===== src/rtl/button_conditioner.sv =====
// Push-button front end for the brick-breaker board: synchronise, debounce, edge-detect,
// auto-repeat the paddle buttons, hold events until acknowledged and own the pause toggle.
module button_conditioner #(
    parameter int               N_BTN           = 5,
    parameter int               DEBOUNCE_CYCLES = 500000,
    parameter int               REPEAT_DELAY    = 25000000,
    parameter int               REPEAT_PERIOD   = 6250000,
    parameter logic [N_BTN-1:0] REPEAT_MASK     = 5'b11000,
    parameter int               PAUSE_BIT       = 2
) (
    input  logic             CLK,
    input  logic             RST,
    input  logic [N_BTN-1:0] btn_raw,
    input  logic [N_BTN-1:0] evt_ack,
    output logic [N_BTN-1:0] btn_level,
    output logic [N_BTN-1:0] btn_press,
    output logic [N_BTN-1:0] btn_event,
    output logic [N_BTN-1:0] evt_pending,
    output logic             pause_state
);

    localparam int DB_W        = $clog2(DEBOUNCE_CYCLES);
    localparam int RPT_MAX_CYC = (REPEAT_DELAY > REPEAT_PERIOD) ? REPEAT_DELAY : REPEAT_PERIOD;
    localparam int RPT_W       = (RPT_MAX_CYC > 1) ? $clog2(RPT_MAX_CYC) : 1;

    localparam logic [DB_W-1:0]  DB_MAX = DB_W'(DEBOUNCE_CYCLES - 1);
    localparam logic [RPT_W-1:0] RD_MAX = RPT_W'(REPEAT_DELAY - 1);
    localparam logic [RPT_W-1:0] RP_MAX = RPT_W'(REPEAT_PERIOD - 1);

    typedef enum logic [1:0] {
        RPT_IDLE,
        RPT_DELAY,
        RPT_REPEAT
    } rpt_state_e;

    logic [N_BTN-1:0] sync1_q;
    logic [N_BTN-1:0] sync2_q;
    logic [N_BTN-1:0] rpt_pulse;
    logic [N_BTN-1:0] pending_q;
    logic             pause_q;

    // NOTE: every flop is written with <= so all registers sample the pre-edge values together.
    always_ff @(posedge CLK or posedge RST) begin
        if (RST) begin
            sync1_q <= '0;
            sync2_q <= '0;
        end else begin
            sync1_q <= btn_raw;
            sync2_q <= sync1_q;
        end
    end

    for (genvar i = 0; i < N_BTN; i++) begin : g_chan
        logic [DB_W-1:0] db_cnt_q;
        logic [DB_W-1:0] db_cnt_d;
        logic            level_q;
        logic            level_d;
        logic            press_q;
        logic            press_d;

        // Any cycle where the synchronised input agrees with the accepted level restarts the count.
        always_comb begin
            db_cnt_d = db_cnt_q;
            level_d  = level_q;
            press_d  = 1'b0;
            if (sync2_q[i] == level_q) begin
                db_cnt_d = '0;
            end else if (db_cnt_q == DB_MAX) begin
                db_cnt_d = '0;
                level_d  = sync2_q[i];
                press_d  = sync2_q[i];
            end else begin
                db_cnt_d = db_cnt_q + 1'b1;
            end
        end

        always_ff @(posedge CLK or posedge RST) begin
            if (RST) begin
                db_cnt_q <= '0;
                level_q  <= 1'b0;
                press_q  <= 1'b0;
            end else begin
                db_cnt_q <= db_cnt_d;
                level_q  <= level_d;
                press_q  <= press_d;
            end
        end

        if (REPEAT_MASK[i]) begin : g_rpt
            rpt_state_e     state_q;
            logic [RPT_W-1:0] rpt_cnt_q;

            always_ff @(posedge CLK or posedge RST) begin
                if (RST) begin
                    state_q   <= RPT_IDLE;
                    rpt_cnt_q <= '0;
                end else begin
                    case (state_q)
                        RPT_IDLE: begin
                            if (press_q) begin
                                state_q   <= RPT_DELAY;
                                rpt_cnt_q <= '0;
                            end
                        end
                        RPT_DELAY: begin
                            if (!level_q) begin
                                state_q <= RPT_IDLE;
                            end else if (rpt_cnt_q == RD_MAX) begin
                                state_q   <= RPT_REPEAT;
                                rpt_cnt_q <= '0;
                            end else begin
                                rpt_cnt_q <= rpt_cnt_q + 1'b1;
                            end
                        end
                        RPT_REPEAT: begin
                            if (!level_q) begin
                                state_q <= RPT_IDLE;
                            end else if (rpt_cnt_q == RP_MAX) begin
                                rpt_cnt_q <= '0;
                            end else begin
                                rpt_cnt_q <= rpt_cnt_q + 1'b1;
                            end
                        end
                        default: state_q <= RPT_IDLE;
                    endcase
                end
            end

            // Decoded from flops only; gating with level_q lets a release suppress a coincident repeat.
            assign rpt_pulse[i] = level_q &&
                                  (((state_q == RPT_DELAY)  && (rpt_cnt_q == RD_MAX)) ||
                                   ((state_q == RPT_REPEAT) && (rpt_cnt_q == RP_MAX)));
        end else begin : g_norpt
            assign rpt_pulse[i] = 1'b0;
        end

        assign btn_level[i] = level_q;
        assign btn_press[i] = press_q;
    end

    assign btn_event = btn_press | rpt_pulse;

    // A new event wins over a simultaneous acknowledge; repeated events merge into one flag.
    always_ff @(posedge CLK or posedge RST) begin
        if (RST) begin
            pending_q <= '0;
            pause_q   <= 1'b0;
        end else begin
            pending_q <= btn_event | (pending_q & ~evt_ack);
            if (btn_press[PAUSE_BIT]) begin
                pause_q <= ~pause_q;
            end
        end
    end

    assign evt_pending = pending_q;
    assign pause_state = pause_q;

endmodule

===== config.mk =====
export PLATFORM = asap7
export DESIGN_NAME = button_conditioner
export DESIGN_NICKNAME = d
export VERILOG_FILES = /design/src/rtl/button_conditioner.sv
export SDC_FILE = /design/constraint.sdc
export NUM_CORES = 1
export LEC_CHECK = 0
export ABC_AREA = 1
export BUFFER_PORTS_ARGS = -buffer_cell BUFx2_ASAP7_75t_R
export CORE_MARGIN = 1.5
export CORE_UTILIZATION = 35
export CORNER = BC
export DETAILED_ROUTE_END_ITERATION = 8
export GPL_ROUTABILITY_DRIVEN = 0
export SLEW_MARGIN = 15
export SYNTH_ARGS = -nofsm -noshare
export SYNTH_HDL_FRONTEND = slang
export SYNTH_SLANG_ARGS = --single-unit

===== constraint.sdc =====
# times in ps, capacitances in fF
create_clock -name CLK -period 355 [get_ports CLK]
set_clock_uncertainty 5 [all_clocks]
set_input_delay 17.75 -clock CLK [delete_from_list [all_inputs] [get_ports CLK]]
set_output_delay 17.75 -clock CLK [all_outputs]
set_load 2 [all_outputs]

## After elaboration in Yosys (flattened, before gate mapping)

Cells that the tools add are included.

| word-level totals | value |
|---|---|
| register bits | 175 |
| bits in latches | 0 |
| memory bits (writable) | 0 |
| bits in read-only memories | 0 |
| output and inout bits | 21 |
| logic and storage cells | 131 |
| memories | 0 |

| cells by class | value |
|---|---|
| add/sub/neg operators | 7 |
| multipliers | 0 |
| div/mod/pow operators | 0 |
| order comparisons | 0 |
| equality and inequality tests | 28 |
| shift-type cells | 0 |
| mux-type cells | 42 |
| bitwise operators | 10 |
| reductions and logical operators | 21 |

Operators with widths:

| cell | number |
|---|---|
| $mux 25 | 10 |
| $mux 19 | 10 |
| $pmux 25 s3 | 2 |
| $add 19x1->19 const B | 5 |
| $eq 19x19->1 const B | 5 |
| $add 25x1->25 const B | 2 |
| $eq 25x23->1 const B | 2 |
| $eq 25x25->1 const B | 2 |
| $mux 2 | 8 |
| $ne 2x2->1 const B | 8 |
| $pmux 2 s3 | 2 |
| $mux 1 | 10 |
| $or 5x5->5 | 2 |
| $reduce_and 2->1 | 5 |
| $reduce_and 4->1 | 2 |
| $logic_and 1x1->1 | 6 |
| $ne 3x3->1 const B | 2 |
| $not 1->1 | 6 |
| $reduce_and 3->1 | 2 |
| $reduce_bool 3->1 | 2 |
| $and 5x5->5 | 1 |
| $eq 1x1->1 | 5 |
| $not 5->5 | 1 |
| $eq 2x1->1 const B | 2 |
| 3 further kinds | 6 |

## Depth between registers and ports, before layout

Gate-level depths: netlist of run 1.

| logic depth | value |
|---|---|
| word-level depth | 6 |
| mapped depth | 11 |

## Least setup slack after synthesis of run 1

OpenSTA, ideal clock, no wires.

| path | value |
|---|---|
| path kind | flip-flop to flip-flop |
| from | register g_chan[4].g_rpt.rpt_cnt_q[2] |
| to | register g_chan[4].g_rpt.rpt_cnt_q[23] |
| arrival time | 215.2 ps |
| required time | 334.9 ps |
| setup slack | 119.7 ps |
| stages on the path, launching flop included | 10 |
| path buffers | 1 |
| period minus slack after synthesis | 235.3 ps |
| path through | DFFASRHQNx1 > NOR2x2 > NAND3x2 > INVx4 > NAND2x2 > OAI21x1 > NAND2x2 > NOR2x2 > BUFx12f > AOI21x1 |

| on the way | value |
|---|---|
| cells in the longest elaborated chain, start to end | 4 |

Ends and longest elaborated chain:

| element | line | source |
|---|---|---|
| from (decl) | 91 | `logic [RPT_W-1:0] rpt_cnt_q;` |
| from (signal assigned) | 112 | `rpt_cnt_q <= rpt_cnt_q + 1'b1;` |
| from (signal assigned) | 121 | `rpt_cnt_q <= rpt_cnt_q + 1'b1;` |
| $add 25x1->25, or another cell as far along | 112, 121 |  |
| $mux 25, on equally long branches | 118, 108 |  |
| $mux 25, on equally long branches | 116, 106 |  |
| $pmux 25 s3 * | 98 | `case (state_q)` |

Mark *: on every way between the ends. The rest lies on a longest branch, timed or not. The select of a mux whose other input is x is not followed.
A chain may end at the register's enable or synchronous reset.

## Worst setup path in the final report of run 1

| path | value |
|---|---|
| from | register g_chan[3].g_rpt.rpt_cnt_q[6] |
| to | output port btn_event[3] |

| on the way | value |
|---|---|
| cells in the longest elaborated chain, start to end | 5 |

Ends and longest elaborated chain:

| element | line | source |
|---|---|---|
| from (decl) | 91 |  |
| from (signal assigned) | 112 |  |
| from (signal assigned) | 121 |  |
| $eq 25x25->1 / $eq 25x23->1 (equally long branches) | 131, 132 |  |
| $logic_and 1x1->1, on equally long branches | 131, 132 |  |
| $logic_or 1x1->1 * | 131 | `(((state_q == RPT_DELAY) && (rpt_cnt_q == RD_MAX)) \|\|` |
| $logic_and 1x1->1 * | 130 | `assign rpt_pulse[i] = level_q &&` |
| $or 5x5->5 * | 141 | `assign btn_event = btn_press \| rpt_pulse;` |
| to (decl) | 17 | `output logic [N_BTN-1:0] btn_event,` |

Mark *: on every way between the ends. The rest lies on a longest branch, timed or not.

==> results of run 1 <==
flip-flops by register name, indices dropped and copies added (netlist names):
| register | flops |
|---|---|
| g_chan.level_q | 5 |
| evt_pending | 5 |
| g_chan.db_cnt_q | 95 |
| g_chan.g_rpt.state_q | 4 |
| pause_state | 1 |
| sync2_q | 5 |
| g_chan.press_q | 5 |
| g_chan.g_rpt.rpt_cnt_q | 50 |
| sync1_q | 5 |
per-layer routing:
metal / vias to the layer above / part of all wire
M4: 47 / 0.054
M2: 5678 / 0.42
M5: 0 / 0.023
M6: 0 / 0
M3: 283 / 0.50
M1: 4003 / -
M7: - / 0
critical path: cells and delay by family, from the launching register on:
kind,cells,cell delay (ps)
AND/OR/NAND/NOR,5,81
AO/OA/AOI/OAI,1,11
buffers and inverters,2,30
flip-flops,1,61
final timing paths:
kind                                                  to  slack, ps  cells past startpoint
max                                         btn_event[3]         81                      8
max reg2reg                g_chan[4].g_rpt.rpt_cnt_q[23]         93                      7
min reg2reg                                   sync2_q[4]         26                      1
min                                       evt_pending[1]          9                      7
max in group asynchronous         g_chan[2].db_cnt_q[12]        234                      6
min in group asynchronous                 evt_pending[1]         10                      5
report_power, final:
part	switching (W)	internal (W)
registers	0.00000572	0.000426
clock network	0.000326	0.000336
logic	0.0000534	0.0000242
cell usage in the layout (no fill, tap or decap), types with 9 or more instances in the layout:
cell,count
OA21x2_ASAP7_75t_R,15
NOR2x1_ASAP7_75t_R,148
AND2x2_ASAP7_75t_R,48
TIEHIx1_ASAP7_75t_R,175
BUFx2_ASAP7_75t_R,90
OAI21x1_ASAP7_75t_R,53
AO21x1_ASAP7_75t_R,32
NAND2x1_ASAP7_75t_R,144
INVx1_ASAP7_75t_R,183
NOR2x2_ASAP7_75t_R,12
XNOR2x2_ASAP7_75t_R,9
AND4x1_ASAP7_75t_R,25
XOR2x2_ASAP7_75t_R,13
OR4x1_ASAP7_75t_R,10
OR2x2_ASAP7_75t_R,10
BUFx10_ASAP7_75t_R,16
NOR3x1_ASAP7_75t_R,31
AND3x1_ASAP7_75t_R,110
DFFASRHQNx1_ASAP7_75t_R,175
AOI21x1_ASAP7_75t_R,41
NAND3x1_ASAP7_75t_R,40
cell families after synthesis:
group,count (synthesis),synth area share
AO/OA/AOI/OAI,142,0.0997
XOR/XNOR,22,0.0227
buffers and inverters,219,0.0697
flip-flops,175,0.428
other,1,0.000282
AND/OR/NAND/NOR,592,0.380
cell type report:
type | count | area share
inverter | 190 | 0.0475
clock inverter | 13 | 0.0126
timing repair buffer | 95 | 0.0400
sequential | 175 | 0.373
tap | 154 | 0.0252
clock buffer | 19 | 0.0215
tie | 175 | 0.0430
multi-input combinational | 756 | 0.438
metrics by stage:
stage          hold WS, ps  instance area [um2]   util  instances
2_1_floorplan         2.78                  163      -       1325
3_3_place_gp          13.9                  168  0.384       1487
3_5_place_dp          13.9                  168  0.384       1487
4_1_cts               2.00                  178  0.408       1576
5_1_grt               1.20                  178  0.408       1577
6_report              8.68                  178  0.408       1577
==> impl_table.tex, run 1 <==
\begin{tabular}{lr}
\hline
Metric & Value \\
\hline
\multicolumn{2}{l}{\textbf{Cells and area}} \\
Multi-input logic area & 77.9 um2 \\
Net count, final & 1422 \\
Storage element area & 66.3 um2 \\
Area growth from synthesis to layout & 14.8\% \\
Antenna Cells & 0 \\
Fill cell total of the finished layout & 2181 \\
Fraction of final layout cells sized beyond drive strength 1 & 0.173 \\
\multicolumn{2}{l}{\textbf{Clock tree}} \\
Post-CTS setup-driven buffer insertion count & 0 \\
Clock tree from TritonCTS & done \\
Number of hold-repair buffers added at the cts stage & 57 \\
Number of buffers between clock root and the deepest sink & 2 \\
CTS H-tree lvls & 4 \\
Clk slew on worst S/H paths & 13 ps \\
Clk Latency, worst-skew pair & 69 ps \\
Clock Tree Root & BUFx4\_ASAP7\_75t\_R \\
Clock net sink count & 175 \\
Post-CTS Resized & 0 \\
Number of CTS-inserted buffers & 17 \\
\multicolumn{2}{l}{\textbf{STA}} \\
Final number of hold-violating endpoints & 0 \\
Setup TNS Final & 0 ps \\
Final Cycle Share & 0.771 \\
Max Slew Vio Count & 0 \\
Setup repair after global routing missed its margin & false \\
Highest achievable clock rate & 3.66 GHz \\
Final count of negative-setup-slack endpoints & 0 \\
Remaining max-slew budget at the tightest pin & 0.415 \\
Transition time at the pin with the least slew margin & 187 ps \\
Post-layout worst setup margin & 81.5 ps \\
Final critical delay including setup and external delays & 274 ps \\
\multicolumn{2}{l}{\textbf{Synth}} \\
Async set or reset register ratio after synthesis & 1.00 \\
Average instance area after synthesis & 0.135 um2 \\
Cell with the most instances after synthesis & INVx1\_ASAP7\_75t\_R \\
Count of unique library cells instantiated by Yosys & 33 \\
Cell type contributing the most total cell area after synthesis & DFFASRHQNx1\_ASAP7\_75t\_R \\
Top cells by count, synth & INVx1\_ASAP7\_75t\_R, DFFASRHQNx1\_ASAP7\_75t\_R, NOR2x1\_ASAP7\_75t\_R \\
Count of warnings emitted by yosys & 1 \\
Fraction of the yosys area taken by sequential cells & 0.428 \\
Dominant cells by area after synthesis & DFFASRHQNx1\_ASAP7\_75t\_R, NOR2x1\_ASAP7\_75t\_R, NAND2x1\_ASAP7\_75t\_R \\
Predominant post-synthesis flop cell & DFFASRHQNx1\_ASAP7\_75t\_R \\
Synth Cell Area & 155 um2 \\
Post-synth top area share & 0.428 \\
Number of storage elements in the synthesis netlist & 175 \\
Synthesized instance count & 1151 \\
\multicolumn{2}{l}{\textbf{Power and ir drop}} \\
Post-route total power & 0.00117 W \\
Leakage & 80.4 nW \\
Power per unit of standard cell area & 6580 nW/um2 \\
Max IR drop VDD & 2.97 mV \\
\multicolumn{2}{l}{\textbf{Global route}} \\
M3 usage in global routing & 0.113 \\
GR M2 Demand/Resource & 0.131 \\
Pin count of the biggest net entering global routing & 70 \\
Global-route wire length before repair & 4.40 mm \\
Overflow after GRT & 0 \\
Most crowded layer after global routing & M2 \\
GRT Util Overall & 0.0571 \\
Vias in the first global route & 9427 \\
GR M4 Demand/Resource & 0.0188 \\
\multicolumn{2}{l}{\textbf{Worst hold path}} \\
Hold path startpoint & evt\_ack[1] \\
Hold crit path type & in2reg \\
\multicolumn{2}{l}{\textbf{Setup path}} \\
Crit. Startpoint & g\_chan[3].g\_rpt.rpt\_cnt\_q[6] \\
Most used cell, CP & NAND2x1\_ASAP7\_75t\_R \\
WS Path Type & reg2out \\
Cell with the largest stage delay on the worst path & DFFASRHQNx1\_ASAP7\_75t\_R \\
Critical path capture point type & output pin \\
Cells along the critical path & AND2x2 > NAND2x1 > INVx1 > NAND2x1 > NOR2x1 > AOI21x1 > NAND2x1 > BUFx2 \\
Largest stage delay on the critical path & 61 ps \\
Arr. time, crit path & 251 ps \\
Startpoint of the most critical register-to-register path & g\_chan[4].g\_rpt.rpt\_cnt\_q[18] \\
Worst endpoint required time & 332 ps \\
Maximum fanout encountered on the critical timing path & 6 \\
Nature of the critical path startpoint & register \\
\multicolumn{2}{l}{\textbf{Drt}} \\
Vias per Instance & 6.35 \\
Post-route DRC & 0 \\
DR iter-0 viols & 180 \\
First-pass DRT Iterations & 3 \\
Wire length on M3 & 1.32 mm \\
Wirelength per Cell & 1.67 um \\
Detailed Route WL & 2.63 mm \\
Detailed-routing wirelength on M2 & 1.10 mm \\
M4 Wirelength & 142 um \\
Number of routed nets with antenna violations & 0 \\
Via count & 10011 \\
\multicolumn{2}{l}{\textbf{Job}} \\
Max-cap violations & 0 \\
\multicolumn{2}{l}{\textbf{Floorplan}} \\
Floorplan row count & 77 \\
Starting utilization of the core area & 0.355 \\
Die ar. & 579 um2 \\
Height of the die & 24.1 um \\
Die Span X & 24.1 um \\
Placeable core region & 437 um2 \\
Number of ports placed on the die boundary & 33 \\
\multicolumn{2}{l}{\textbf{Placement}} \\
Final HPWL from detailed placement & 1.92 mm \\
Post-placement setup slack & 94.1 ps \\
Total of buffers placed on input and output ports & 32 \\
\multicolumn{2}{l}{\textbf{Outcome}} \\
Result of the run & finished, final reports clean \\
\hline
\end{tabular}
(Power assumes the default switching activity.)
==> run 2: changes to the inputs <==
clock period = 245 ps   (was 355 ps; I/O delays follow)
==> run 2 against run 1 <==
Sequential share of layout area decreased by 1.6 points. Setup slack worse by 80 ps. Non-clock buffer count grew 94.
==> impl_table.tex, run 2 (synthesis gave the netlist of run 1 again) <==
\begin{tabular}{lr}
\hline
Metric & Value \\
\hline
\multicolumn{2}{l}{\textbf{Outcome}} \\
Result of the run & finished, final reports clean (unchanged) \\
\multicolumn{2}{l}{\textbf{Setup path}} \\
Largest stage delay on the critical path & 52 ps (was 61 ps) \\
Crit. Startpoint & g\_chan[3].g\_rpt.rpt\_cnt\_q[17] (was g\_chan[3].g\_rpt.rpt\_cnt\_q[6]) \\
Most used cell, CP & NAND2x1\_ASAP7\_75t\_R (unchanged) \\
Critical path capture point type & output pin (unchanged) \\
Nature of the critical path startpoint & register (unchanged) \\
Cells along the critical path & AND2x2 > NAND2x1 > NOR2x1 > NAND2x1 > NOR2x1 > AOI21x1 > NAND2x1 > BUFx3 (was AND2x2 > NAND2x1 > INVx1 > NAND2x1 > NOR2x1 > AOI21x1 > NAND2x1 > BUFx2) \\
WS Path Type & reg2out (unchanged) \\
Flop2flop setup slack & 17 ps (was 93 ps) \\
RR Endpoint & g\_chan[3].g\_rpt.rpt\_cnt\_q[15] (was g\_chan[4].g\_rpt.rpt\_cnt\_q[23]) \\
Maximum fanout encountered on the critical timing path & 4 (was 6) \\
Worst endpoint required time & 228 ps (was 332 ps) \\
Cell with the largest stage delay on the worst path & DFFASRHQNx1\_ASAP7\_75t\_R (unchanged) \\
Startpoint of the most critical register-to-register path & g\_chan[3].g\_rpt.state\_q[1] (was g\_chan[4].g\_rpt.rpt\_cnt\_q[18]) \\
Arr. time, crit path & 226 ps (was 251 ps) \\
Depth of the most critical reg-to-reg path & 7 (unchanged) \\
\multicolumn{2}{l}{\textbf{Drt}} \\
Number of routed nets with antenna violations & 0 (unchanged) \\
DR iter-0 viols & 168 (was 180) \\
Via count & 10396 (was 10011) \\
Post-route DRC & 0 (unchanged) \\
Detailed Route WL & 2.72 mm (was 2.63 mm) \\
Wirelength per Cell & 1.63 um (was 1.67 um) \\
First-pass DRT Iterations & 4 (was 3) \\
Vias per Instance & 6.22 (was 6.35) \\
\multicolumn{2}{l}{\textbf{Clock tree}} \\
Number of CTS-inserted buffers & 17 (unchanged) \\
Clk Latency, worst-skew pair & 68 ps (was 69 ps) \\
Clock net sink count & 175 (unchanged) \\
Clock tree from TritonCTS & done (unchanged) \\
Clock Tree Root & BUFx4\_ASAP7\_75t\_R (unchanged) \\
Number of buffers between clock root and the deepest sink & 2 (unchanged) \\
Clk slew on worst S/H paths & 14 ps (was 13 ps) \\
CTS H-tree lvls & 4 (unchanged) \\
\multicolumn{2}{l}{\textbf{STA}} \\
Remaining max-slew budget at the tightest pin & 0.520 (was 0.415) \\
Setup TNS Final & 0 ps (unchanged) \\
Max Slew Vio Count & 0 (unchanged) \\
Final count of negative-setup-slack endpoints & 0 (unchanged) \\
Setup repair after global routing missed its margin & true (was false) \\
Highest achievable clock rate & 4.11 GHz \\
Final number of hold-violating endpoints & 0 (unchanged) \\
Transition time at the pin with the least slew margin & 154 ps (was 187 ps) \\
Worst hold margin & 8.36 ps (was 8.68 ps) \\
Final Cycle Share & 0.994 \\
Final critical delay including setup and external delays & 243 ps \\
\multicolumn{2}{l}{\textbf{Cells and area}} \\
Multi-input logic area & 78.2 um2 (was 77.9 um2) \\
Area growth from synthesis to layout & 19.9\% (was 14.8\%) \\
Max FFs per register & 95 (unchanged) \\
Most used cells in the layout excluding fill and tap cells & INVx1\_ASAP7\_75t\_R, DFFASRHQNx1\_ASAP7\_75t\_R, TIEHIx1\_ASAP7\_75t\_R (unchanged) \\
Fraction of final layout cells sized beyond drive strength 1 & 0.229 (was 0.173) \\
Register containing the most flip-flops in the final layout & g\_chan.db\_cnt\_q (unchanged) \\
Net count, final & 1516 (was 1422) \\
Fill cell total of the finished layout & 2241 (was 2181) \\
Largest registers in the final layout & g\_chan.db\_cnt\_q (95), g\_chan.g\_rpt.rpt\_cnt\_q (50) (unchanged) \\
Antenna Cells & 0 (unchanged) \\
Most frequent standard cell in the layout excluding fill and tap cells & INVx1\_ASAP7\_75t\_R (unchanged) \\
Storage element area & 66.3 um2 (unchanged) \\
\multicolumn{2}{l}{\textbf{Global route}} \\
Global-route wire length before repair & 4.58 mm (was 4.40 mm) \\
Vias in the first global route & 9894 (was 9427) \\
Pin count of the biggest net entering global routing & 46 (was 70) \\
Overflow after GRT & 0 (unchanged) \\
GRT Util Overall & 0.0596 (was 0.0571) \\
\multicolumn{2}{l}{\textbf{Worst hold path}} \\
Hold depth & 7 (unchanged) \\
Hold path startpoint & btn\_raw[4] (was evt\_ack[1]) \\
End point of the worst hold path & sync1\_q[4] (was evt\_pending[1]) \\
Hold crit path type & in2reg (unchanged) \\
\multicolumn{2}{l}{\textbf{Floorplan}} \\
Height of the die & 24.1 um (unchanged) \\
Die Span X & 24.1 um (unchanged) \\
Die ar. & 579 um2 (unchanged) \\
Number of ports placed on the die boundary & 33 (unchanged) \\
Placeable core region & 437 um2 (unchanged) \\
Starting utilization of the core area & 0.355 (unchanged) \\
Floorplan row count & 77 (unchanged) \\
\multicolumn{2}{l}{\textbf{Power and ir drop}} \\
Leakage & 93.9 nW (was 80.4 nW) \\
Max IR drop VDD & 4.77 mV (was 2.97 mV) \\
Post-route total power & 0.00169 W (was 0.00117 W) \\
Power per unit of standard cell area & 9110 nW/um2 (was 6580 nW/um2) \\
\multicolumn{2}{l}{\textbf{Job}} \\
Max-cap violations & 0 (unchanged) \\
\multicolumn{2}{l}{\textbf{Placement}} \\
Total of buffers placed on input and output ports & 32 (unchanged) \\
Final HPWL from detailed placement & 1.97 mm (was 1.92 mm) \\
\hline
\end{tabular}
-- run 2: changes by cell type in the layout (fill, tap and decap cells not counted), moves of 3 or more --
cell,previous run,this run
INVx1_ASAP7_75t_R,183,180
INVx4_ASAP7_75t_R,2,5
INVx2_ASAP7_75t_R,5,8
BUFx3_ASAP7_75t_R,3,93
BUFx2_ASAP7_75t_R,90,93
-- run 2: where the power goes --
| group | switching (W) | internal (W) | leakage (nW) |
|---|---|---|---|
| combinational | 0.0000778 | 0.0000369 | 71.5 |
| clock | 0.000450 | 0.000503 | 4.77 |
| sequential | 0.00000836 | 0.000618 | 17.7 |
| total | 0.000536 | 0.00116 | 93.9 |
-- run 2: cell type report --
type,instances,area share
multi-input combinational,756,0.421
sequential,175,0.357
timing repair buffer,189,0.0825
inverter,190,0.0458
tie,175,0.0412
tap,154,0.0241
clock buffer,20,0.0219
clock inverter,12,0.00721
-- run 2: repair_timing --
action,in CTS,in global routing
setup buffers,54,6
endpoints found under the setup margin,2,2
pin swaps,22,6
hold buffers,63,0
gates resized for setup,5,4
hold endpoints to repair,82,0
-- run 2: worst max path at each step --
stage                                    end  slack, ps
2_1_floorplan  g_chan[4].g_rpt.rpt_cnt_q[23]         10
3_3_place_gp    g_chan[3].g_rpt.rpt_cnt_q[2]         23
3_5_place_dp   g_chan[3].g_rpt.rpt_cnt_q[13]         22
4_1_cts                         btn_event[3]         -4
5_1_grt                         btn_event[4]        -13
6_report                        btn_event[3]          2
-- run 2: stage by stage --
step                      worst slack, ps   util  instance area [um2]  std cells
after detailed placement             21.8  0.390                  170       1516
final                                1.57  0.426                  186       1671
after floorplan                      9.68      -                  163       1325
after global routing                -12.6  0.426                  186       1671
after CTS                           -4.42  0.424                  185       1665
after global placement               23.3  0.390                  170       1516
-- run 2: metal layers --
layer	global-route usage	share of wire	routed length [um]	up-vias
M7	0	0	0	-
M2	0.132	0.41	1110	5845
M3	0.123	0.52	1410	303
M4	0.0199	0.052	141	59
M6	0	0	0	0
M1	-	-	-	4189
M5	0.0158	0.022	60	0
-- run 2: critical path, delay by kind of cell, from the launching register on --
family | cells | cell delay, ps
flip-flops | 1 | 52
buffers and inverters | 1 | 16
AO/OA/AOI/OAI | 1 | 10
AND/OR/NAND/NOR | 6 | 80
==> run 3: changes to the inputs <==
ABC_AREA = 0   (was 1)
PLACE_DENSITY_LB_ADDON = 0.3   (was not set)
==> run 3 against run 2 <==
The flow now finishes with violations (setup timing). Via count shrank 19%. Count of clock-buffer cells in the layout shrank 1. Die area shrank 17%. Cell count shrank 21%. Critical path type unchanged. Critical endpoint is now btn_event[4]. Largest cell class is now sequential cells. Largest power group unchanged.
==> impl_table.tex, run 3 <==
\begin{tabular}{lr}
\hline
Metric & Value \\
\hline
\multicolumn{2}{l}{\textbf{Setup path}} \\
Critical path capture point type & output pin (unchanged) \\
WS Path Type & reg2out (unchanged) \\
Worst endpoint required time & 228 ps (about the same) \\
Cell with the largest stage delay on the worst path & DFFASRHQNx1\_ASAP7\_75t\_R (unchanged) \\
Largest stage delay on the critical path & 43 ps (was 52 ps) \\
Nature of the critical path startpoint & register (unchanged) \\
Most used cell, CP & OR4x1\_ASAP7\_75t\_R (was NAND2x1\_ASAP7\_75t\_R) \\
Worst path top cell family by delay & simple AND/OR/NAND/NOR gates (unchanged) \\
Combined buffer and inverter count along the critical path & 2 (was 1) \\
Arr. time, crit path & 278 ps (was 226 ps) \\
Maximum fanout encountered on the critical timing path & 2 (was 4) \\
Cells along the critical path & OR4x1 > OR4x1 > OR5x1 > BUFx3 > OR4x1 > AO21x1 > NAND2x1 > BUFx3 (was AND2x2 > NAND2x1 > NOR2x1 > NAND2x1 > NOR2x1 > AOI21x1 > NAND2x1 > BUFx3) \\
\multicolumn{2}{l}{\textbf{Drt}} \\
First-pass DRT Iterations & 3 (was 4) \\
Number of routed nets with antenna violations & 0 (unchanged) \\
DR iter-0 viols & 125 (was 168) \\
Wirelength per Cell & 1.65 um (was 1.63 um) \\
Vias per Instance & 6.39 (was 6.22) \\
Post-route DRC & 0 (unchanged) \\
Via count & 8409 (was 10396) \\
Detailed Route WL & 2.17 mm (was 2.72 mm) \\
\multicolumn{2}{l}{\textbf{Clock tree}} \\
Number of CTS-inserted buffers & 17 (unchanged) \\
Clock Tree Root & BUFx4\_ASAP7\_75t\_R (unchanged) \\
Clock net sink count & 175 (unchanged) \\
Number of buffers between clock root and the deepest sink & 2 (unchanged) \\
Clk Latency, worst-skew pair & 65 ps (was 68 ps) \\
Clock tree from TritonCTS & done (unchanged) \\
CTS H-tree lvls & 4 (unchanged) \\
Clk slew on worst S/H paths & 16 ps (was 14 ps) \\
\multicolumn{2}{l}{\textbf{Synth}} \\
Post-synth top area share & 0.528 (was 0.428) \\
Cell type contributing the most total cell area after synthesis & DFFASRHQNx1\_ASAP7\_75t\_R (unchanged) \\
Main combinational cell family by area after synthesis & simple AND/OR/NAND/NOR gates (unchanged) \\
Synth Cell Area & 126 um2 (was 155 um2) \\
Fraction of the yosys area taken by sequential cells & 0.528 (was 0.428) \\
Synthesized-area fraction occupied by adder cells & 0 (unchanged) \\
Synthesized instance count & 805 (was 1151) \\
Top cells by count, synth & DFFASRHQNx1\_ASAP7\_75t\_R, AND3x1\_ASAP7\_75t\_R, INVx1\_ASAP7\_75t\_R (was INVx1\_ASAP7\_75t\_R, DFFASRHQNx1\_ASAP7\_75t\_R, NOR2x1\_ASAP7\_75t\_R) \\
Dominant cells by area after synthesis & DFFASRHQNx1\_ASAP7\_75t\_R, AND3x1\_ASAP7\_75t\_R, XOR2x2\_ASAP7\_75t\_R (was DFFASRHQNx1\_ASAP7\_75t\_R, NOR2x1\_ASAP7\_75t\_R, NAND2x1\_ASAP7\_75t\_R) \\
Count of warnings emitted by yosys & 1 (unchanged) \\
Cell with the most instances after synthesis & DFFASRHQNx1\_ASAP7\_75t\_R (was INVx1\_ASAP7\_75t\_R) \\
Count of unique library cells instantiated by Yosys & 33 (unchanged) \\
Average instance area after synthesis & 0.156 um2 (was 0.135 um2) \\
Area fraction in and, or, nand and nor cells after synthesis & 0.286 (was 0.380) \\
Compound-gate portion of the synthesized area & 0.0766 (was 0.0997) \\
Async set or reset register ratio after synthesis & 1.00 (unchanged) \\
Share of the synthesized netlist area taken by xor and xnor gates & 0.0678 (was 0.0227) \\
Number of storage elements in the synthesis netlist & 175 (unchanged) \\
Predominant post-synthesis flop cell & DFFASRHQNx1\_ASAP7\_75t\_R (unchanged) \\
\multicolumn{2}{l}{\textbf{STA}} \\
Remaining max-slew budget at the tightest pin & 0.545 (was 0.520) \\
Highest achievable clock rate & 3.39 GHz (was 4.11 GHz) \\
Worst hold margin & 4.38 ps (was 8.36 ps) \\
Final count of negative-setup-slack endpoints & 3 (was 0) \\
Transition time at the pin with the least slew margin & 146 ps (was 154 ps) \\
Max Slew Vio Count & 0 (unchanged) \\
Final Cycle Share & 1.20 (was 0.994) \\
Final critical delay including setup and external delays & 295 ps (was 243 ps) \\
Post-layout worst setup margin & -50.0 ps (was 1.57 ps) \\
Setup repair after global routing missed its margin & true (unchanged) \\
Final number of hold-violating endpoints & 0 (unchanged) \\
\multicolumn{2}{l}{\textbf{Placement}} \\
Total of buffers placed on input and output ports & 32 (unchanged) \\
Post-DP Area & 146 um2 (was 170 um2) \\
Number of instances in the placed design & 1218 (was 1516) \\
Final HPWL from detailed placement & 1.51 mm (was 1.97 mm) \\
\multicolumn{2}{l}{\textbf{Job}} \\
Max-cap violations & 0 (unchanged) \\
\multicolumn{2}{l}{\textbf{Global route}} \\
Overflow after GRT & 0 (unchanged) \\
Vias in the first global route & 7954 (was 9894) \\
GRT Util Overall & 0.0558 (was 0.0596) \\
Global-route wire length before repair & 3.65 mm (was 4.58 mm) \\
Pin count of the biggest net entering global routing & 46 (unchanged) \\
\multicolumn{2}{l}{\textbf{Floorplan}} \\
Number of ports placed on the die boundary & 33 (unchanged) \\
Placeable core region & 352 um2 (was 437 um2) \\
Height of the die & 21.9 um (was 24.1 um) \\
Die ar. & 481 um2 (was 579 um2) \\
Floorplan row count & 69 (was 77) \\
Starting utilization of the core area & 0.357 (was 0.355) \\
Die Span X & 21.9 um (was 24.1 um) \\
\multicolumn{2}{l}{\textbf{Worst hold path}} \\
Hold crit path type & in2reg (unchanged) \\
\multicolumn{2}{l}{\textbf{Cells and area}} \\
Register containing the most flip-flops in the final layout & g\_chan.db\_cnt\_q (unchanged) \\
Antenna Cells & 0 (unchanged) \\
Final standard cell count with taps included and fillers excluded & 1316 (was 1671) \\
Max FFs per register & 95 (unchanged) \\
Fraction of final layout cells sized beyond drive strength 1 & 0.333 (was 0.229) \\
Area growth from synthesis to layout & 26.0\% (was 19.9\%) \\
Most used cells in the layout excluding fill and tap cells & DFFASRHQNx1\_ASAP7\_75t\_R, TIEHIx1\_ASAP7\_75t\_R, AND3x1\_ASAP7\_75t\_R (was INVx1\_ASAP7\_75t\_R, DFFASRHQNx1\_ASAP7\_75t\_R, TIEHIx1\_ASAP7\_75t\_R) \\
Largest registers in the final layout & g\_chan.db\_cnt\_q (95), g\_chan.g\_rpt.rpt\_cnt\_q (50) (unchanged) \\
Post-route design area & 158 um2 (was 186 um2) \\
Net count, final & 1177 (was 1516) \\
\multicolumn{2}{l}{\textbf{Power and ir drop}} \\
Max IR drop VDD & 4.97 mV (was 4.77 mV) \\
Power per unit of standard cell area & 10600 nW/um2 (was 9110 nW/um2) \\
Leakage & 83.0 nW (was 93.9 nW) \\
Post-route total power & 0.00168 W (was 0.00169 W) \\
\multicolumn{2}{l}{\textbf{Outcome}} \\
Failing checks & setup timing \\
Result of the run & finished, violations left (was finished, final reports clean) \\
\hline
\end{tabular}
run 3: layout make-up:
cell class / count / area (um2)
multi-input combinational: 528 / 54.6
clock inverter: 13 / 2.65
timing repair buffer: 191 / 15.9
tap: 138 / 4.02
fill: 1706 / 194
sequential: 175 / 66.3
clock buffer: 19 / 3.67
inverter: 77 / 3.40
tie: 175 / 7.65
run 3: worst paths after layout:
path	startpoint	slack, ps	cells past startpoint	end
worst max-delay path	g_chan[4].g_rpt.rpt_cnt_q[0]	-50	8	btn_event[4]
worst min-delay path	evt_ack[3]	4	7	evt_pending[3]
worst max register to register	g_chan[4].g_rpt.rpt_cnt_q[0]	-0.4	8	g_chan[4].g_rpt.rpt_cnt_q[2]
worst min register to register	sync1_q[0]	25	1	sync2_q[0]
max in group asynchronous	RST	164	6	g_chan[4].g_rpt.rpt_cnt_q[13]
min in group asynchronous	RST	5	6	g_chan[3].g_rpt.state_q[1]
run 3: through the flow:
step	worst slack (ps)	TNS (ps)	utilization
2_1_floorplan	-26.4	-93.5	-
3_3_place_gp	2.92	0	0.415
3_5_place_dp	0.214	0	0.415
4_1_cts	-57.9	-84.7	0.449
5_1_grt	-59.2	-124	0.449
6_report	-50.0	-67.6	0.449
run 3: cells by family (layout without fill, tap and decap cells):
| kind of cell | after synthesis | after routing |
|---|---|---|
| and+or+nand+nor | 391 | 391 |
| DFF | 175 | 175 |
| buffers and inverters | 102 | 300 |
| AOI/OAI and AO/OA | 83 | 84 |
| xor gates and xnor gates | 53 | 53 |
| other | 1 | 175 |
run 3: repair_timing:
item | CTS | global route
hold buffers | 57 | 0
setup buffers | 8 | 1
pin swaps | 22 | 6
hold endpoints to repair | 55 | 0
endpoints found under the setup margin | 14 | 25
gates resized for setup | 11 | 5
cloned | 1 | 0
run 3: report_power, final:
part	switching (W)	internal [W]
sequential	0.00000701	0.000618
combinational	0.0000773	0.0000468
clock	0.000467	0.000463
total	0.000551	0.00113
run 3: routing by layer:
| layer | global-route usage | up-vias | wire [um] |
|---|---|---|---|
| M1 | - | 3295 | - |
| M2 | 0.133 | 4770 | 906 |
| M3 | 0.113 | 310 | 1090 |
| M4 | 0.0150 | 34 | 138 |
| M5 | 0.0115 | 0 | 29 |
| M6 | 0 | 0 | 0 |
| M7 | 0 | - | 0 |
run 3: tightest hold or removal path: stages:
cell and delay (ps):
BUFx2_ASAP7_75t_R 10, BUFx2_ASAP7_75t_R 11, BUFx2_ASAP7_75t_R 11, INVx1_ASAP7_75t_R 4
BUFx2_ASAP7_75t_R 12, AO21x1_ASAP7_75t_R 13, BUFx2_ASAP7_75t_R 13
